Note: the PDK is modified. The flow below ran on ASAP7 with modified .lib files, in which the cells' delays, pin capacitances and power were randomly rescaled. The results are therefore not those of the original ASAP7. The other PDK files (.lef, .gds, wire RC) are unchanged.

==> config.mk <==
export PLATFORM = asap7
export DESIGN_NAME = rom_seq_reader
export DESIGN_NICKNAME = d
export VERILOG_FILES = /design/src/rtl/rom_seq_reader_pkg.sv /design/src/rtl/rom_seq_fifo.sv /design/src/rtl/rom_seq_reader.sv
export SDC_FILE = /design/constraint.sdc
export NUM_CORES = 1
export LEC_CHECK = 0
export ABC_AREA = 1
export BUFFER_PORTS_ARGS = -buffer_cell BUFx2_ASAP7_75t_R
export CAP_MARGIN = 40
export CORE_UTILIZATION = 40
export CORNER = TC
export DETAILED_ROUTE_END_ITERATION = 6
export PLACE_DENSITY = 0.6
export SLEW_MARGIN = 0
export SYNTH_ARGS = -nofsm -noshare
export SYNTH_HDL_FRONTEND = slang
export SYNTH_SLANG_ARGS = --single-unit
export TC_NLDM_LIB_FILES = /design/modified/asap7sc7p5t_AO_RVT_TT_nldm_211120.lib /design/modified/asap7sc7p5t_INVBUF_RVT_TT_nldm_220122.lib /design/modified/asap7sc7p5t_OA_RVT_TT_nldm_211120.lib /design/modified/asap7sc7p5t_SIMPLE_RVT_TT_nldm_211120.lib /design/modified/asap7sc7p5t_SEQ_RVT_TT_nldm_220123.lib
==> constraint.sdc <==
# times in ps, capacitances in fF
create_clock -name clk -period 450 [get_ports clk]
set_clock_uncertainty 15 [all_clocks]
set_input_delay 135 -clock clk [delete_from_list [all_inputs] [get_ports clk]]
set_output_delay 135 -clock clk [all_outputs]
set_load 1 [all_outputs]
==> src/rtl/rom_seq_reader_pkg.sv <==
// Shared types and defaults for the ROM sequential reader.
package rom_seq_reader_pkg;

  localparam int DEF_ADDR_W = 3;
  localparam int DEF_DATA_W = 16;
  localparam int ROM_DEPTH  = 1 << DEF_ADDR_W;

  typedef enum logic [1:0] {
    IDLE  = 2'd0,
    RUN   = 2'd1,
    DRAIN = 2'd2
  } state_t;

endpackage

==> src/rtl/rom_seq_fifo.sv <==
// First-word-fall-through output buffer with occupancy count.
module rom_seq_fifo
  import rom_seq_reader_pkg::*;
#(
  parameter int DEPTH  = 4,
  parameter int DATA_W = DEF_DATA_W,
  parameter int OCC_W  = $clog2(DEPTH + 1)
) (
  input  logic              clk,
  input  logic              rst,
  input  logic              push,
  input  logic [DATA_W-1:0] push_data,
  input  logic              pop,
  output logic [DATA_W-1:0] head,
  output logic [OCC_W-1:0]  occ,
  output logic              empty
);

  localparam int PTR_W = $clog2(DEPTH);

  logic [DATA_W-1:0] mem [DEPTH];
  logic [PTR_W-1:0]  wr_ptr;
  logic [PTR_W-1:0]  rd_ptr;
  logic              do_pop;

  function automatic logic [PTR_W-1:0] next_ptr(input logic [PTR_W-1:0] p);
    return (p == PTR_W'(DEPTH - 1)) ? '0 : p + PTR_W'(1);
  endfunction

  // Popping an empty buffer is a no-op; the reader never overflows it.
  assign do_pop = pop && (occ != '0);
  assign empty  = (occ == '0);
  // Head reads as zero when empty so a reset clears the visible word at once.
  assign head   = empty ? '0 : mem[rd_ptr];

  // Storage array; contents are meaningless outside the occupied window.
  always_ff @(posedge clk) begin
    if (push) mem[wr_ptr] <= push_data;
  end

  // Pointer and occupancy bookkeeping.
  always_ff @(posedge clk or posedge rst) begin
    if (rst) begin
      wr_ptr <= '0;
      rd_ptr <= '0;
      occ    <= '0;
    end else begin
      if (push)   wr_ptr <= next_ptr(wr_ptr);
      if (do_pop) rd_ptr <= next_ptr(rd_ptr);
      occ <= occ + OCC_W'(push) - OCC_W'(do_pop);
    end
  end

endmodule

==> src/rtl/rom_seq_reader.sv <==
// Burst address sequencer for a 1-cycle-latency synchronous ROM, with a
// small output buffer presenting the words on a valid/ready stream.
module rom_seq_reader
  import rom_seq_reader_pkg::*;
#(
  parameter int ADDR_W     = DEF_ADDR_W,
  parameter int DATA_W     = DEF_DATA_W,
  parameter int FIFO_DEPTH = 4
) (
  input  logic              clk,
  input  logic              rst,
  input  logic              start,
  input  logic [ADDR_W-1:0] base,
  input  logic [ADDR_W:0]   count,
  input  logic              loop,
  input  logic              stop,
  output logic [ADDR_W-1:0] rom_addr,
  input  logic [DATA_W-1:0] rom_data,
  output logic [DATA_W-1:0] out_data,
  output logic              out_valid,
  input  logic              out_ready,
  output logic              busy,
  output logic              done
);

  localparam int OCC_W = $clog2(FIFO_DEPTH + 1);

  state_t            state;
  logic [ADDR_W-1:0] base_r;
  logic [ADDR_W:0]   cnt_r;
  logic [ADDR_W:0]   remaining;
  logic              loop_r;
  // vld_pipe[0]: address issued last edge; vld_pipe[1]: ROM data valid now.
  logic [1:0]        vld_pipe;
  logic [OCC_W-1:0]  occ;
  logic [OCC_W:0]    used;
  logic              empty;
  logic              pop;
  logic              push;
  logic              issue;
  logic              drain_done;

  assign push = vld_pipe[1];
  assign pop  = out_valid && out_ready;

  // Slots already claimed: buffered words plus words still in the ROM pipe.
  // Same-cycle pops are deliberately not credited.
  assign used = (OCC_W+1)'(occ) + (OCC_W+1)'(vld_pipe[0]) + (OCC_W+1)'(vld_pipe[1]);

  // remaining == 0 while in RUN only happens in loop mode (pass reload).
  assign issue = (state == RUN) && !stop && (used < (OCC_W+1)'(FIFO_DEPTH))
                 && ((remaining != '0) || loop_r);

  // Look ahead so done lands on the very edge the last word leaves.
  assign drain_done = (state == DRAIN) && (vld_pipe == 2'b00)
                      && (empty || ((occ == OCC_W'(1)) && pop));

  // Burst control FSM: address generation, pipe tracking, busy/done.
  always_ff @(posedge clk or posedge rst) begin
    if (rst) begin
      state     <= IDLE;
      rom_addr  <= '0;
      base_r    <= '0;
      cnt_r     <= '0;
      remaining <= '0;
      loop_r    <= 1'b0;
      vld_pipe  <= '0;
      busy      <= 1'b0;
      done      <= 1'b0;
    end else begin
      done     <= 1'b0;
      vld_pipe <= {vld_pipe[0], 1'b0};
      case (state)
        IDLE: begin
          if (start) begin
            busy   <= 1'b1;
            base_r <= base;
            cnt_r  <= count;
            loop_r <= loop;
            if (count != '0) begin
              // First address goes out on the start edge itself.
              rom_addr    <= base;
              vld_pipe[0] <= 1'b1;
              remaining   <= count - (ADDR_W+1)'(1);
              state       <= ((count == (ADDR_W+1)'(1)) && !loop) ? DRAIN : RUN;
            end else begin
              state <= DRAIN;
            end
          end
        end
        RUN: begin
          if (stop) begin
            state <= DRAIN;
          end else if (issue) begin
            vld_pipe[0] <= 1'b1;
            if (remaining == '0) begin
              rom_addr  <= base_r;
              remaining <= cnt_r - (ADDR_W+1)'(1);
            end else begin
              rom_addr  <= rom_addr + ADDR_W'(1);
              remaining <= remaining - (ADDR_W+1)'(1);
              if ((remaining == (ADDR_W+1)'(1)) && !loop_r) state <= DRAIN;
            end
          end
        end
        DRAIN: begin
          if (drain_done) begin
            state <= IDLE;
            busy  <= 1'b0;
            done  <= 1'b1;
          end
        end
        default: state <= IDLE;
      endcase
    end
  end

  rom_seq_fifo #(
    .DEPTH  (FIFO_DEPTH),
    .DATA_W (DATA_W),
    .OCC_W  (OCC_W)
  ) u_fifo (
    .clk       (clk),
    .rst       (rst),
    .push      (push),
    .push_data (rom_data),
    .pop       (pop),
    .head      (out_data),
    .occ       (occ),
    .empty     (empty)
  );

  assign out_valid = !empty;

endmodule

==> asap7_excerpts/config.mk <==
# Excerpt of asap7/config.mk
# The design's config.mk overrides what is set with ?=.
export DONT_USE_CELLS          = *x1p*_ASAP7* *xp*_ASAP7*
export DONT_USE_CELLS          += SDF* ICG*
export IO_PLACER_H             ?= M4
export IO_PLACER_V             ?= M5
export PLACE_DENSITY ?= 0.60
export MIN_ROUTING_LAYER       ?= M2
export MIN_CLK_ROUTING_LAYER   ?= M4
export MAX_ROUTING_LAYER       ?= M7
==> asap7_excerpts/tech.lef <==
# Excerpt of asap7/lef/asap7_tech_1x_201209.lef
LAYER M2
  TYPE ROUTING ;
  DIRECTION HORIZONTAL ;
  WIDTH 0.018 ;
  PITCH 0.045 0.036 ;
END M2
LAYER M3
  TYPE ROUTING ;
  DIRECTION VERTICAL ;
  PITCH 0.036 ;
  WIDTH 0.018 ;
END M3
LAYER M4
  TYPE ROUTING ;
  DIRECTION HORIZONTAL ;
  PITCH 0.048 ;
  WIDTH 0.024 ;
END M4
LAYER M5
  TYPE ROUTING ;
  DIRECTION VERTICAL ;
  PITCH 0.048 ;
  WIDTH 0.024 ;
END M5
LAYER M6
  TYPE ROUTING ;
  DIRECTION HORIZONTAL ;
  PITCH 0.064 ;
  WIDTH 0.032 ;
END M6
LAYER M7
  TYPE ROUTING ;
  DIRECTION VERTICAL ;
  PITCH 0.064 ;
  WIDTH 0.032 ;
  TYPE ROUTING ;
  DIRECTION VERTICAL ;
END M7
# Excerpt of asap7/lef/asap7sc7p5t_28_R_1x_220121a.lef
SITE asap7sc7p5t
  CLASS CORE ;
  SIZE 0.054 BY 0.270 ;
END asap7sc7p5t
==> asap7_excerpts/setRC.tcl <==
# Excerpt of asap7/setRC.tcl
# kohm/um and fF/um, for estimates until the routed wires are extracted.
set_layer_rc -layer M2 -resistance 4.62311E-02 -capacitance 1.84542E-01
set_layer_rc -layer M3 -resistance 3.63251E-02 -capacitance 1.53955E-01
set_layer_rc -layer M4 -resistance 2.03083E-02 -capacitance 1.89434E-01
set_layer_rc -layer M5 -resistance 1.93005E-02 -capacitance 1.71593E-01
set_layer_rc -layer M6 -resistance 1.18619E-02 -capacitance 1.76146E-01
set_layer_rc -layer M7 -resistance 1.25311E-02 -capacitance 1.47030E-01
set_wire_rc -signal -resistance 3.23151E-02 -capacitance 1.73323E-01
set_wire_rc -clock -resistance 5.13971E-02 -capacitance 1.44549E-01
==> asap7_excerpts/modified/cells.lib <==
/* Modified .lib (not the original ASAP7 values) */
/* Excerpt of the modified library that the flow read. Cells: for some kinds of gate, the type with
   the most total area after synthesis (run 1). It also covers part of the worst setup path after
   layout (run 1). Delay tables are given for some arcs of that path, cut to the rows and columns
   near its slews and loads. Of an arc's conditions, only those that set its delay on the path are
   kept. Further tables are examples, with their first few index points only. All files have the
   units and conditions of the first. Other cells, attributes and tables are omitted. */
/* /design/modified/asap7sc7p5t_AO_RVT_TT_nldm_211120.lib (modified) */
library (asap7sc7p5t_AO_RVT_TT_nldm_211120) {
  delay_model : table_lookup;
  capacitive_load_unit (1,ff);
  leakage_power_unit : "1pW";
  time_unit : "1ps";
  voltage_unit : "1V";
  input_threshold_pct_fall : 50;
  input_threshold_pct_rise : 50;
  nom_voltage : 0.7;
  output_threshold_pct_fall : 50;
  output_threshold_pct_rise : 50;
  slew_lower_threshold_pct_fall : 10;
  slew_lower_threshold_pct_rise : 10;
  slew_upper_threshold_pct_fall : 90;
  slew_upper_threshold_pct_rise : 90;
  lu_table_template (delay_template_7x7_x1) {
    variable_1 : input_net_transition;
    variable_2 : total_output_net_capacitance;
  }
  power_lut_template (power_template_7x7_x1) {
    variable_1 : input_transition_time;
    variable_2 : total_output_net_capacitance;
  }
  cell (AO21x1_ASAP7_75t_R) {
    area : 0.08748;
    leakage_power () {
      value : 109.2;
    }
    pin (Y) {
      direction : output;
      function : "(A1 * A2) + (B)";
      max_capacitance : 46.08;
      timing () {
        related_pin : "B";
        timing_sense : positive_unate;
        timing_type : combinational;
        when : "(!A1 * A2)";
        cell_fall (delay_template_7x7_x1) {
          index_1 ("10, 20");
          index_2 ("0.72, 1.44, 2.88, 5.76");
          values ( \
            "26.9112, 30.6341, 37.0555, 48.8623", \
            "30.0332, 33.7313, 40.1634, 51.979" \
          );
        }
      }
      internal_power () {
        related_pin : "B";
        when : "(!A1 * !A2)";
        rise_power (power_template_7x7_x1) {
          index_1 ("5, 10, 20");
          index_2 ("0.72, 1.44");
          values ( \
            "0.114211, 0.118792", \
            "0.109511, 0.113833", \
            "0.104905, 0.108547" \
          );
        }
      }
    }
    pin (A1) {
      direction : input;
      capacitance : 0.800676;
    }
    pin (A2) {
      direction : input;
      capacitance : 0.820829;
    }
    pin (B) {
      direction : input;
      capacitance : 0.821861;
    }
  }
}
/* /design/modified/asap7sc7p5t_INVBUF_RVT_TT_nldm_220122.lib (modified) */
library (asap7sc7p5t_INVBUF_RVT_TT_nldm_211120) {
  lu_table_template (delay_template_7x7_x1) {
    variable_1 : input_net_transition;
    variable_2 : total_output_net_capacitance;
  }
  cell (BUFx2_ASAP7_75t_R) {
    area : 0.0729;
    leakage_power () {
      value : 251.024;
    }
    pin (Y) {
      direction : output;
      function : "A";
      max_capacitance : 92.16;
    }
    pin (A) {
      direction : input;
      capacitance : 0.571679;
    }
  }
  cell (BUFx3_ASAP7_75t_R) {
    area : 0.08748;
    pin (Y) {
      direction : output;
      function : "A";
      max_capacitance : 92.16;
      timing () {
        related_pin : "A";
        timing_sense : positive_unate;
        timing_type : combinational;
        cell_fall (delay_template_7x7_x1) {
          index_1 ("40, 80");
          index_2 ("1.44, 2.88, 5.76");
          values ( \
            "41.496, 44.9197, 50.5943", \
            "54.0989, 57.7822, 63.7879" \
          );
        }
      }
    }
    pin (A) {
      direction : input;
      capacitance : 0.673661;
    }
  }
  cell (BUFx6f_ASAP7_75t_R) {
    area : 0.1458;
    pin (Y) {
      direction : output;
      function : "A";
      max_capacitance : 184.32;
      timing () {
        related_pin : "A";
        timing_sense : positive_unate;
        timing_type : combinational;
        cell_fall (delay_template_7x7_x1) {
          index_1 ("10, 20");
          index_2 ("5.76, 11.52, 23.04");
          values ( \
            "29.3062, 34.8443, 44.7249", \
            "34.514, 40.0526, 49.9097" \
          );
        }
      }
    }
    pin (A) {
      direction : input;
      capacitance : 1.28707;
    }
  }
  cell (INVx1_ASAP7_75t_R) {
    area : 0.04374;
    leakage_power () {
      value : 49.1124;
    }
    pin (Y) {
      direction : output;
      function : "!A";
      max_capacitance : 46.08;
      timing () {
        related_pin : "A";
        timing_sense : negative_unate;
        timing_type : combinational;
        cell_rise (delay_template_7x7_x1) {
          index_1 ("5, 10, 20");
          index_2 ("0.72, 1.44, 2.88");
          values ( \
            "12.4329, 17.7142, 28.0359", \
            "15.6588, 20.9086, 31.1632", \
            "20.8678, 27.4835, 38.0963" \
          );
        }
      }
    }
    pin (A) {
      direction : input;
      capacitance : 0.644725;
    }
  }
}
/* /design/modified/asap7sc7p5t_OA_RVT_TT_nldm_211120.lib (modified) */
library (asap7sc7p5t_OA_RVT_TT_nldm_211120) {
  lu_table_template (delay_template_7x7_x1) {
    variable_1 : input_net_transition;
    variable_2 : total_output_net_capacitance;
  }
  cell (OAI21x1_ASAP7_75t_R) {
    area : 0.11664;
    leakage_power () {
      value : 218.533;
    }
    pin (Y) {
      direction : output;
      function : "(!A1 * !A2) + (!B)";
      max_capacitance : 46.08;
      timing () {
        related_pin : "A1";
        timing_sense : negative_unate;
        timing_type : combinational;
        cell_rise (delay_template_7x7_x1) {
          index_1 ("5, 10");
          index_2 ("0.72, 1.44");
          values ( \
            "14.5676, 18.5858", \
            "16.7065, 20.7651" \
          );
        }
      }
    }
    pin (A1) {
      direction : input;
      capacitance : 1.53511;
    }
    pin (A2) {
      direction : input;
      capacitance : 1.31445;
    }
    pin (B) {
      direction : input;
      capacitance : 1.72595;
    }
  }
}
/* /design/modified/asap7sc7p5t_SIMPLE_RVT_TT_nldm_211120.lib (modified) */
library (asap7sc7p5t_SIMPLE_RVT_TT_nldm_211120) {
  lu_table_template (delay_template_7x7_x1) {
    variable_1 : input_net_transition;
    variable_2 : total_output_net_capacitance;
  }
  power_lut_template (power_template_7x7_x1) {
    variable_1 : input_transition_time;
    variable_2 : total_output_net_capacitance;
  }
  cell (AND3x1_ASAP7_75t_R) {
    area : 0.08748;
    leakage_power () {
      value : 105.798;
    }
    pin (Y) {
      direction : output;
      function : "(A * B * C)";
      max_capacitance : 46.08;
      timing () {
        related_pin : "A";
        timing_sense : positive_unate;
        timing_type : combinational;
        cell_rise (delay_template_7x7_x1) {
          index_1 ("5, 10");
          index_2 ("0.72, 1.44");
          values ( \
            "34.388, 40.3264", \
            "36.4224, 42.4351" \
          );
        }
      }
    }
    pin (A) {
      direction : input;
      capacitance : 0.701808;
    }
    pin (B) {
      direction : input;
      capacitance : 0.658088;
    }
    pin (C) {
      direction : input;
      capacitance : 0.657225;
    }
  }
  cell (FAx1_ASAP7_75t_R) {
    area : 0.20412;
    leakage_power () {
      value : 331.015;
    }
    pin (CON) {
      direction : output;
      function : "(!A * !B) + (!A * !CI) + (!B * !CI)";
      max_capacitance : 46.08;
      timing () {
        related_pin : "A";
        timing_sense : negative_unate;
        timing_type : combinational;
        cell_rise (delay_template_7x7_x1) {
          index_1 ("5, 10, 20");
          index_2 ("0.72, 1.44, 2.88");
          values ( \
            "32.8355, 42.4677, 61.6267", \
            "35.5706, 45.2947, 64.4302", \
            "40.4647, 50.1766, 69.3884" \
          );
        }
      }
    }
    pin (SN) {
      direction : output;
      function : "(A * B * !CI) + (A * !B * CI) + (!A * B * CI) + (!A * !B * !CI)";
      max_capacitance : 46.08;
    }
    pin (A) {
      direction : input;
      capacitance : 2.17408;
    }
    pin (B) {
      direction : input;
      capacitance : 2.37608;
    }
    pin (CI) {
      direction : input;
      capacitance : 1.77841;
    }
  }
  cell (NAND2x1_ASAP7_75t_R) {
    area : 0.08748;
    leakage_power () {
      value : 78.4625;
    }
    pin (Y) {
      direction : output;
      function : "(!A) + (!B)";
      max_capacitance : 46.08;
      timing () {
        related_pin : "A";
        timing_sense : negative_unate;
        timing_type : combinational;
        cell_rise (delay_template_7x7_x1) {
          index_1 ("5, 10, 20");
          index_2 ("0.72, 1.44, 2.88");
          values ( \
            "19.0939, 24.548, 35.186", \
            "22.2502, 27.8834, 38.4858", \
            "28.9813, 34.5083, 45.2421" \
          );
        }
      }
    }
    pin (A) {
      direction : input;
      capacitance : 1.50508;
    }
    pin (B) {
      direction : input;
      capacitance : 1.5053;
    }
  }
  cell (NOR2x1_ASAP7_75t_R) {
    area : 0.08748;
    leakage_power () {
      value : 115.709;
    }
    pin (Y) {
      direction : output;
      function : "(!A * !B)";
      max_capacitance : 46.08;
      timing () {
        related_pin : "A";
        timing_sense : negative_unate;
        timing_type : combinational;
        cell_rise (delay_template_7x7_x1) {
          index_1 ("5, 10");
          index_2 ("0.72, 1.44, 2.88");
          values ( \
            "10.3507, 13.4797, 19.6439", \
            "12.0276, 15.1813, 21.3775" \
          );
        }
      }
      internal_power () {
        related_pin : "B";
        rise_power (power_template_7x7_x1) {
          index_1 ("5, 10, 20");
          index_2 ("0.72, 1.44, 2.88");
          values ( \
            "0.351245, 0.358129, 0.363075", \
            "0.340109, 0.350701, 0.353639", \
            "0.332463, 0.338107, 0.344378" \
          );
        }
      }
    }
    pin (A) {
      direction : input;
      capacitance : 1.34182;
    }
    pin (B) {
      direction : input;
      capacitance : 1.36302;
    }
  }
  cell (OR3x1_ASAP7_75t_R) {
    area : 0.08748;
    leakage_power () {
      value : 88.9079;
    }
    pin (Y) {
      direction : output;
      function : "(A) + (B) + (C)";
      max_capacitance : 46.08;
      timing () {
        related_pin : "A";
        timing_sense : positive_unate;
        timing_type : combinational;
        cell_rise (delay_template_7x7_x1) {
          index_1 ("5, 10, 20");
          index_2 ("0.72, 1.44, 2.88");
          values ( \
            "19.2918, 23.7292, 32.162", \
            "21.7216, 26.1506, 34.5967", \
            "25.8903, 30.3301, 38.7855" \
          );
        }
      }
    }
    pin (A) {
      direction : input;
      capacitance : 0.786707;
    }
    pin (B) {
      direction : input;
      capacitance : 0.735572;
    }
    pin (C) {
      direction : input;
      capacitance : 0.735953;
    }
  }
  cell (TIEHIx1_ASAP7_75t_R) {
    area : 0.04374;
    leakage_power () {
      value : 1.34155;
    }
    pin (H) {
      direction : output;
      function : "1";
    }
  }
  cell (XOR2x2_ASAP7_75t_R) {
    area : 0.16038;
    leakage_power () {
      value : 358.942;
    }
    pin (Y) {
      direction : output;
      function : "(A * !B) + (!A * B)";
      max_capacitance : 92.16;
      timing () {
        related_pin : "A";
        timing_sense : positive_unate;
        timing_type : combinational;
        when : "!B";
        cell_rise (delay_template_7x7_x1) {
          index_1 ("5, 10");
          index_2 ("1.44, 2.88, 5.76");
          values ( \
            "24.6371, 28.8155, 35.9765", \
            "25.9273, 30.1028, 37.2637" \
          );
        }
      }
    }
    pin (A) {
      direction : input;
      capacitance : 1.04975;
    }
    pin (B) {
      direction : input;
      capacitance : 1.10812;
    }
  }
}
/* /design/modified/asap7sc7p5t_SEQ_RVT_TT_nldm_220123.lib (modified) */
library (asap7sc7p5t_SEQ_RVT_TT_nldm_220123) {
  lu_table_template (delay_template_7x7) {
    variable_1 : input_net_transition;
    variable_2 : total_output_net_capacitance;
  }
  power_lut_template (passive_power_template_7x1) {
    variable_1 : input_transition_time;
  }
  cell (DFFASRHQNx1_ASAP7_75t_R) {
    area : 0.37908;
    pin (QN) {
      direction : output;
      function : "IQN";
      max_capacitance : 46.08;
      timing () {
        related_pin : "CLK";
        timing_sense : non_unate;
        timing_type : rising_edge;
        cell_fall (delay_template_7x7) {
          index_1 ("20, 40, 80, 160");
          index_2 ("2.88, 5.76, 11.52");
          values ( \
            "76.6446, 90.882, 113.801", \
            "82.6523, 96.894, 119.829", \
            "91.3664, 105.612, 128.55", \
            "103.249, 117.495, 140.414" \
          );
        }
      }
    }
    pin (CLK) {
      direction : input;
      capacitance : 0.55085;
    }
    pin (D) {
      direction : input;
      capacitance : 0.668398;
    }
    pin (RESETN) {
      direction : input;
      capacitance : 0.88035;
    }
    pin (SETN) {
      direction : input;
      capacitance : 1.28455;
    }
    ff (IQN,IQNN) {
      clear : "!SETN";
      clocked_on : "CLK";
      next_state : "!D";
      preset : "!RESETN";
    }
  }
  cell (DFFHQNx1_ASAP7_75t_R) {
    area : 0.2916;
    leakage_power () {
      value : 289.469;
    }
    pin (QN) {
      direction : output;
      function : "IQN";
      max_capacitance : 46.08;
    }
    pin (CLK) {
      direction : input;
      capacitance : 0.564936;
      internal_power () {
        when : "(!D * !QN)";
        fall_power (passive_power_template_7x1) {
          index_1 ("5, 10, 20");
          values ( \
            "0.619744, 0.616037, 0.609666" \
          );
        }
      }
    }
    pin (D) {
      direction : input;
      capacitance : 0.664998;
    }
    ff (IQN,IQNN) {
      clocked_on : "CLK";
      next_state : "!D";
    }
  }
}
The following results are with the modified .lib, not the original.
# Cells and area after synthesis (run 1), for the excerpt's cell types
[synth_cell_usage] cell="DFFHQNx1" count=64 area_um2=18.662
[synth_cell_usage] cell="AO21x1" count=143 area_um2=12.510
[synth_cell_usage] cell="DFFASRHQNx1" count=28 area_um2=10.614
[synth_cell_usage] cell="NOR2x1" count=102 area_um2=8.923
[synth_cell_usage] cell="BUFx2" count=28 area_um2=2.041
[synth_cell_usage] cell="XOR2x2" count=12 area_um2=1.925
[synth_cell_usage] cell="INVx1" count=33 area_um2=1.443
[synth_cell_usage] cell="AND3x1" count=10 area_um2=0.875
[synth_cell_usage] cell="OAI21x1" count=5 area_um2=0.583
[synth_cell_usage] cell="BUFx3" count=6 area_um2=0.525
[synth_cell_usage] cell="NAND2x1" count=5 area_um2=0.437
[synth_cell_usage] cell="FAx1" count=1 area_um2=0.204
[synth_cell_usage] cell="OR3x1" count=2 area_um2=0.175
[synth_cell_usage] cell="BUFx6f" count=1 area_um2=0.146
[synth_cell_usage] cell="TIEHIx1" count=1 area_um2=0.044
[synth_cell_usage] cell="types not in the excerpt (19)" count=64 area_um2=7.800
[synth_cell_usage] cell="total" count=505 area_um2=66.908

# Cell delays on the worst setup path of the routed design (run 1)
# Loads are pin plus wire capacitance. Wire resistance can move a delay away from a plain table lookup.
[layout_path_start] kind="register -> output" launch_clk_at_ps=102.2
[layout_path_arcs] cell="DFFASRHQNx1" arc="CLK to QN" edges="rise to fall" wire_delay_in_ps=0.0 in_slew_ps=43.3 fanout=4 output_load_fF=3.76 arc_delay_ps=87.5
[layout_path_arcs] cell="BUFx3" arc="A to Y" edges="fall to fall" wire_delay_in_ps=0.2 in_slew_ps=48.0 fanout=1 output_load_fF=1.43 arc_delay_ps=43.9
[layout_path_arcs] cell="BUFx6f" arc="A to Y" edges="fall to fall" wire_delay_in_ps=0.1 in_slew_ps=13.9 fanout=5 output_load_fF=6.32 arc_delay_ps=31.5
[layout_path_arcs] cell="AO21x1" arc="B to Y" edges="fall to fall" wire_delay_in_ps=1.0 in_slew_ps=18.4 fanout=1 output_load_fF=0.87 arc_delay_ps=30.3
[layout_path_arcs] cell="AO21x1" arc="B to Y" edges="fall to fall" wire_delay_in_ps=0.0 in_slew_ps=14.0 fanout=1 output_load_fF=1.52 arc_delay_ps=32.2
[layout_path_arcs] cell="AOI21x1" arc="A2 to Y" edges="fall to rise" wire_delay_in_ps=0.1 in_slew_ps=19.7 fanout=1 output_load_fF=1.29 arc_delay_ps=20.0
[layout_path_arcs] cell="BUFx3" arc="A to Y" edges="rise to rise" wire_delay_in_ps=0.2 in_slew_ps=34.1 fanout=1 output_load_fF=1.12 arc_delay_ps=34.6
[layout_capture] t_arrival_ps=384.0 t_required_ps=300.0 path_slack_ps=-84.0

The following results are with the modified .lib, not the original.
==> results.yml, run 1 <==
sta:
  setup_violations: 17
  tns_ps: -1330
  rsz0062_at_grt: "true"
  tightest_slew_ps: 250.1
  fin_ws_ps: -84.01
  relSlewSlack: 0.2183
  period_needed_ps: 534.0
  finalMaxSlewViolations: 0
  finalHoldViolCount: 0
  fin_crit_sh: 1.187
  fmax_mhz: 1873
drt:
  via_count: 4396
  drt-m2-wl_um: 488
  wl_um: 1202
  wl_per_cell_um: 1.712
  wl_m4_um: 71
  drt_iter0_markers: 85
  firstDrtPassIters: 2
  drtAntennaViolNets: 0
  via_per_inst: 6.262
  m3_length_um: 598
  drc: 0
global_routing:
  grt_usage: 0.06791
  grt_max_degree: 33
  grt.overflow.total: 0
  grt_pass1_vias: 4394
  grt_pass1_wl_um: 1995
synthesis:
  synthFlopType: "DFFHQNx1"
  netlist_top_cells_count: "143 x AO21x1, 102 x NOR2x1, 64 x DFFHQNx1"
  yosysSeqAreaShare: 0.4376
  synth_seq_cells: 92
  avgSynthCellArea_um2: 0.1325
  yosys.area.top_type: "DFFHQNx1"
  synth_area_leaders: "DFFHQNx1 28%, AO21x1 19%, DFFASRHQNx1 16%"
  synthArstFlopShare: 0.3043
  yosysWarnings: 1
  synth_most_common_cell: "AO21x1"
  netlist_area_um2: 66.91
  netlist.area_leader.share: 0.2789
  synthCells: 505
  synth.distinct_cells: 34
worst_setup_path:
  cp.required_ps: 300
  worstPathMaxFanout: 5
  critPathKind: "register to output pin"
  critPathCaptureType: "output pin"
  cp_slowest_cell: "DFFASRHQNx1"
  reg2reg_depth: 8
  worstPathCellList: "BUFx3, BUFx6f, AO21x1, AO21x1, AOI21x1, BUFx3"
  startpoint_type: "register"
  cp.arrival_ps: 384
  critical-path-max-stage-delay_ps: 88
final_layout:
  num-nets-final: 634
  final_area_um2: 78.51
  layout-drive-gt1-share: 0.2664
  final_core_util: 0.4794
  final_cells: 702
  area_growth_pct: 17.35
  diodes: 0
clock_network:
  clk_pin_slew_ps: 43
  clock_path_buffers: 2
  htreeDepth: 3
  cts_buffers: 9
  clkSinkCount: 92
  root_buffer: "BUFx4"
  clk_latency_ps: 103
  cts_tree: "done"
placement:
  place.gp.congestion: 0.5299
  port_buffers: 50
  hpwl_um: 830.1
  dpl_cell_area_um2: 74.98
  placed_cells: 673
  dp_slack_ps: -3.426
worst_hold_path:
  whs_path_depth: 2
  hp-class: "input pin to register"
status:
  violations: "negative setup slack"
  run_status: "finished with violations"
floorplanning:
  die_h_um: 14.93
  die_x_um: 14.93
  core_um2: 163.8
  row_count: 47
  io_pins: 51
  start_util: 0.4085
  die-area_um2: 223.0
power_and_ir_drop:
  pwr_density_cell_nw_per_um2: 22980
  p_leak_nw: 79.35
  ir_worst_vdd_uv: 4260
run:
  cap_violations: 0
cell families (layout without fill, tap and decap cells):
| logic type | after synthesis | in the layout | share of synthesized area |
|---|---|---|---|
| fa+ha+maj | 1 | 1 | 0.003051 |
| other cells | 1 | 28 | 0.0006537 |
| xor+xnor | 13 | 13 | 0.03116 |
| simple gates | 141 | 141 | 0.1966 |
| flops | 92 | 92 | 0.4376 |
| buf+inv | 77 | 153 | 0.07431 |
| compound gates | 180 | 180 | 0.2567 |
critical path: cells and delay by family, from the launching register on:
kind                   cells  cell delay [ps]
DFF                        1               88
buffers and inverters      3              110
AOI/OAI and AO/OA          3               82
layout make-up:
type                            count  area (um2)
Fill cell                         855       85.26
Multi-Input combinational cell    335       32.79
Sequential cell                    92       29.28
Timing Repair Buffer               96       8.850
Tap cell                           94       2.741
Inverter                           41       2.158
Tie cell                           28       1.225
Clock buffer                        9      0.9185
Clock inverter                      6      0.4666
Timing Repair inverter              1     0.08748
path summary, 6_finish.rpt:
kind                            slack, ps            end        startpoint
max in group asynchronous             287      base_r[2]               rst
worst min register to register         53           busy              busy
worst min-delay path                   46      base_r[1]           base[1]
worst max-delay path                  -84    out_data[1]  u_fifo.rd_ptr[1]
min in group asynchronous              85  u_fifo.occ[0]               rst
worst max register to register         10  u_fifo.occ[1]     u_fifo.occ[1]
routing by layer:
layer	part of all wire	vias to the layer above	global-route usage
M3	0.50	149	0.1375
M4	0.059	40	0.01720
M2	0.41	2392	0.1489
M6	0	0	0
M1	-	1815	-
M7	0	-	0
M5	0.037	0	0.02721
through the flow:
stage,power (mW),hold slack [ps]
floorplan,1.409,51.16
finish,1.805,46.15
detailed placement,1.575,53.87
global route,1.868,38.36
global placement,1.569,53.28
CTS,1.759,41.16
flip-flops by register name (all words and copies together) (netlist names):
name / count
loop_r: 1
rom_addr: 3
done: 1
cnt_r: 4
busy: 1
state: 2
u_fifo.wr_ptr: 2
u_fifo.rd_ptr: 2
vld_pipe: 2
u_fifo.occ: 3
remaining: 4
u_fifo.mem: 64
base_r: 3
power by group:
| part | switching [mW] | internal (mW) |
|---|---|---|
| sequential | 0.122 | 0.471 |
| combinational | 0.443 | 0.608 |
| clock | 0.0934 | 0.0662 |
| total | 0.659 | 1.15 |
cell usage in the layout (no fill, tap or decap), drive strengths merged:
| cell | Yosys | routed |
|---|---|---|
| NOR2 | 106 | 106 |
| FA | 1 | 1 |
| AO21 | 143 | 143 |
| AND3 | 10 | 10 |
| TIEHI | 1 | 28 |
| OR3 | 2 | 2 |
| AOI21 | 23 | 23 |
| AO31 | 2 | 2 |
| NOR3 | 5 | 5 |
| OA21 | 3 | 3 |
| AND4 | 1 | 1 |
| DFFHQN | 64 | 64 |
| INV | 41 | 48 |
| BUF | 36 | 105 |
| XOR2 | 12 | 12 |
| XNOR2 | 1 | 1 |
| DFFASRHQN | 28 | 28 |
| OAI21 | 5 | 5 |
| NAND2 | 7 | 7 |
| AND5 | 1 | 1 |
| OA31 | 1 | 1 |
| AO22 | 2 | 2 |
| AND2 | 9 | 9 |
| OAI22 | 1 | 1 |
repair_timing:
action | CTS | global route
pin swaps | 4 | 15
hold buffers | 0 | 0
gates cloned | 0 | 3
setup buffers | 3 | 8
setup endpoints to repair | 17 | 17
hold endpoints to repair | 0 | 0
resized for setup | 21 | 12
Power figures use the tool's default switching activity.
==> run 2: changes to the inputs <==
MAX_ROUTING_LAYER = M5   (was not set)
The following results are with the modified .lib, not the original.
==> results.yml, run 2 (synthesized netlist as in run 1, its figures left out) <==
final_layout:
  layout-drive-gt1-share: 0.2533
  diodes: 0
  reg_top3: "u_fifo.mem (64), cnt_r (4), remaining (4)"
  area_growth_pct: 15.84
  final_common_cell: "AO21x1"
  largest_reg_flops: 64
  final_cells: 694
  most-common-layout-cells: "143 x AO21x1, 101 x NOR2x1, 64 x DFFHQNx1, 40 x BUFx2, 38 x BUFx3"
  num-nets-final: 625
  top_register: "u_fifo.mem"
  final_core_util: 0.4732
sta:
  setup_violations: 17
  finalHoldViolCount: 0
  tightest_slew_ps: 248.3
  fmax_mhz: 1881
  finalMaxSlewViolations: 0
  fin_crit_sh: 1.181
  relSlewSlack: 0.2242
  fin_ws_ps: -81.64
  period_needed_ps: 531.6
  hold_slack_ps: 44.38
  rsz0062_at_grt: "true"
worst_setup_path:
  cp.arrival_ps: 382
  startpoint_type: "register"
  worstPathMaxFanout: 22
  critPathKind: "register to output pin"
  cp.required_ps: 300
  critPathCaptureType: "output pin"
  r2r_slack_ps: 22
clock_network:
  clock_path_buffers: 2
  root_buffer: "BUFx4"
  clkSinkCount: 92
  clk_latency_ps: 105
  hold_buffers: 0
  htreeDepth: 3
  clk_pin_slew_ps: 43
  cts_tree: "done"
  cts_buffers: 9
drt:
  firstDrtPassIters: 3
  wl_per_cell_um: 1.715
  via_per_inst: 6.268
  drc: 0
  via_count: 4350
  wl_um: 1190
  drt_iter0_markers: 108
  drtAntennaViolNets: 0
power_and_ir_drop:
  ir_worst_vdd_uv: 3968
  switchingPower_mw: 0.6509
  pwr_density_cell_nw_per_um2: 22780
  switching_share: 0.3687
  p_int_mw: 1.114
  p_clk_frac: 0.092
  p_leak_nw: 76.92
  p_comb_frac: 0.572
  p_seq_frac: 0.336
floorplanning:
  die_h_um: 14.93
  io_pins: 51
  die_x_um: 14.93
  start_util: 0.4085
  die-area_um2: 223.0
  row_count: 47
  core_um2: 163.8
placement:
  place.gp.congestion: 0.5732
  dp_slack_ps: -0.1567
  port_buffers: 50
  hpwl_um: 834.6
  placed_cells: 673
status:
  violations: "negative setup slack"
  run_status: "finished with violations"
global_routing:
  grt_pass1_vias: 4471
  grt_pass1_wl_um: 2023
  grt.overflow.total: 0
  grt_usage: 0.08982
  grt_max_degree: 33
run:
  cap_violations: 0
worst_hold_path:
  hp-class: "input pin to register"
## run 2: cell count changes in the layout (fill, tap and decap cells not counted), sizes merged
cell	before	now
BUF	105	98
INV	48	47
## run 2: repair_timing
item | in CTS | in global routing
endpoints found under the setup margin | 17 | 17
gates cloned | 0 | 0
setup buffers | 4 | 1
gates resized for setup | 16 | 7
pin swaps | 2 | 4
endpoints found under the hold margin | 0 | 0
## run 2: per-stage QoR
stage	setup TNS (ps)	instance area [um2]	power, mW
final	-1302	77.51	1.765
after global routing	-1621	77.51	1.828
after CTS	-1360	77.07	1.757
after detailed placement	-0.1567	74.98	1.575
after global placement	0	74.98	1.569
after floorplan	0	68.21	1.409
## run 2: critical path: stages, from the launching register on
cell,delay (ps)
DFFASRHQNx1,88
BUFx6f,59
AO21x1,40
AO21x1,33
AOI21x1,16
BUFx2,35
## run 2: worst paths after layout
kind	start	end	cells after the start
max	u_fifo.rd_ptr[0]	out_data[6]	5
min	base[1]	base_r[1]	2
max reg2reg	remaining[3]	rom_addr[2]	8
min reg2reg	busy	busy	1
max in group asynchronous	rst	cnt_r[0]	2
min in group asynchronous	rst	u_fifo.occ[0]	2
## run 2: layout make-up
class,count,area [um2]
tie cells,28,1.225
fillers,835,86.27
well taps,94,2.741
clock inverters,6,0.4520
multi-input cells,335,32.79
repair buffers,88,7.888
inverters,41,2.143
flip-flops and latches,92,29.28
clock buffers,10,0.9914
## run 2: routing by layer
layer	routed length (um)	GRT usage	part of all wire	up-vias
M7	0	-	0	-
M6	0	-	0	0
M2	496	0.1481	0.42	2365
M4	59	0.02352	0.050	36
M1	-	-	-	1798
M3	599	0.1443	0.50	151
M5	35	0.01936	0.029	0
## run 2: power by group through the flow
stage	logic, mW	clock network (mW)	registers [mW]
4_1_cts	0.998	0.165	0.594
5_1_grt	1.05	0.172	0.603
3_5_place_dp	0.967	0	0.609
3_3_place_gp	0.961	0	0.607
2_1_floorplan	0.825	0	0.584
6_report	1.01	0.162	0.594
==> run 3: changes to the inputs <==
CORE_MARGIN = 1   (was not set)
PLACE_DENSITY = 0.58   (was 0.6)
SETUP_SLACK_MARGIN = 15.0   (was not set)
clock period = 600 ps   (was 450 ps; I/O delays follow)
The following results are with the modified .lib, not the original.
==> results.yml, run 3 (synthesized netlist as in run 1, its figures left out) <==
final_layout:
  final_common_cell: "AO21x1"
  nFillCells: 863
  most-common-layout-cells: "143 x AO21x1, 102 x NOR2x1, 64 x DFFHQNx1, 51 x BUFx2, 30 x INVx1"
  reg_top3: "u_fifo.mem (64), cnt_r (4), remaining (4)"
  top_register: "u_fifo.mem"
  layout-drive-gt1-share: 0.2238
  diodes: 0
  area_growth_pct: 13.58
  num-nets-final: 606
  largest_reg_flops: 64
sta:
  finalHoldViolCount: 0
  hold_slack_ps: 52.09
  fin_crit_sh: 0.9674
  relSlewSlack: 0.3815
  period_needed_ps: 580.4
  fmax_mhz: 1723
  finalMaxSlewViolations: 0
  tns_ps: 0
  tightest_slew_ps: 197.9
  rsz0062_at_grt: "true"
  setup_violations: 0
clock_network:
  cts_tree: "done"
  cts_buffers: 9
  clkSinkCount: 92
  clk_latency_ps: 103
  clock_path_buffers: 2
  root_buffer: "BUFx4"
  htreeDepth: 3
  hold_buffers: 0
  clk_pin_slew_ps: 44
worst_setup_path:
  r2r_slack_ps: 134
  reg2reg_depth: 8
  critPathCaptureType: "output pin"
  startpoint_type: "register"
  cp.required_ps: 405
  cp.arrival_ps: 385
  critPathKind: "register to output pin"
  rr_endpoint: "rom_addr[2]"
  worstPathMaxFanout: 16
  r2r_start: "remaining[2]"
power_and_ir_drop:
  switchingPower_mw: 0.4782
  ir_worst_vdd_uv: 3719
  p_leak_nw: 72.66
  switching_share: 0.3617
  p_int_mw: 0.8437
  p_clk_frac: 0.125
  pwr_density_cell_nw_per_um2: 17400
  p_seq_frac: 0.341
  p_comb_frac: 0.534
drt:
  drtAntennaViolNets: 0
  drt_iter0_markers: 56
  firstDrtPassIters: 2
  wl_um: 1159
  drc: 0
  wl_per_cell_um: 1.717
  via_count: 4265
  via_per_inst: 6.319
global_routing:
  grt.overflow.total: 0
  grt_pass1_vias: 4080
  grt_usage: 0.08541
  grt_pass1_wl_um: 1912
  grt_max_degree: 33
placement:
  hpwl_um: 829.1
  place.gp.congestion: 0.5700
  port_buffers: 50
worst_hold_path:
  min_from: "busy"
  hp-class: "register to register"
  hold_end: "busy"
  whs_path_depth: 1
floorplanning:
  die_x_um: 14.93
  io_pins: 51
  die-area_um2: 223.0
  row_count: 47
  die_h_um: 14.93
  core_um2: 163.8
  start_util: 0.4085
status:
  run_status: "finished clean"
run:
  cap_violations: 0
-- run 3: cell count changes in the layout (fill, tap and decap cells not counted), sizes merged --
cell / change
BUF: -16
INV: -3
-- run 3: worst max path at each step --
stage / from / to / depth (start not counted)
after floorplan: u_fifo.rd_ptr[1] / out_data[0] / 6
after global placement: count[0] / rom_addr[2] / 9
after detailed placement: count[0] / rom_addr[2] / 9
after CTS: u_fifo.rd_ptr[0] / out_data[1] / 5
after global routing: u_fifo.rd_ptr[0] / out_data[1] / 5
final: u_fifo.rd_ptr[0] / out_data[1] / 5
-- run 3: layer usage --
| layer | part of all wire | routed length, um | vias up | track usage |
|---|---|---|---|---|
| M1 | - | - | 1760 | - |
| M5 | 0.036 | 42 | 0 | 0.02484 |
| M2 | 0.41 | 478 | 2316 | 0.1444 |
| M3 | 0.50 | 580 | 148 | 0.1352 |
| M4 | 0.049 | 57 | 41 | 0.01492 |
| M6 | 0 | 0 | 0 | - |
| M7 | 0 | 0 | - | - |
-- run 3: metrics by stage --
| step | setup WS, ps | power (mW) | std cells | utilization | instance area (um2) |
|---|---|---|---|---|---|
| final | 19.58 | 1.322 | 675 | 0.4640 | 75.99 |
| after CTS | 12.20 | 1.321 | 674 | 0.4622 | 75.70 |
| after detailed placement | 28.25 | 1.145 | 655 | 0.4463 | 73.09 |
| after floorplan | 73.12 | 1.056 | 532 | - | 68.09 |
| after global placement | 35.73 | 1.141 | 655 | 0.4463 | 73.09 |
| after global routing | 1.736 | 1.367 | 675 | 0.4640 | 75.99 |
-- run 3: final cells by class --
cell class / count / area (um2) / area share
Tie cell: 28 / 1.225 / 0.01612
Sequential cell: 92 / 29.28 / 0.3853
Clock buffer: 13 / 1.808 / 0.02379
Timing Repair Buffer: 69 / 6.036 / 0.07943
Clock inverter: 3 / 0.2187 / 0.002878
Tap cell: 94 / 2.741 / 0.03607
Multi-Input combinational cell: 335 / 32.62 / 0.4292
Inverter: 41 / 2.070 / 0.02724
-- run 3: worst max-delay path: stages (launching register included) --
cell	delay, ps
DFFASRHQNx1	94
BUFx10	64
AO21x1	34
AO21x1	33
AOI21x1	19
BUFx2	37
-- run 3: timing repair --
item	CTS	global route
gates cloned	1	1
setup endpoints to repair	16	16
setup buffers	2	0
gates resized for setup	15	8
-- run 3: power by group through the flow --
stage	clock [mW]	sequential, mW	combinational [mW]
3_5_place_dp	0	0.461	0.683
5_1_grt	0.173	0.458	0.737
4_1_cts	0.168	0.451	0.702
2_1_floorplan	0	0.438	0.618
3_3_place_gp	0	0.461	0.680
6_report	0.165	0.451	0.706
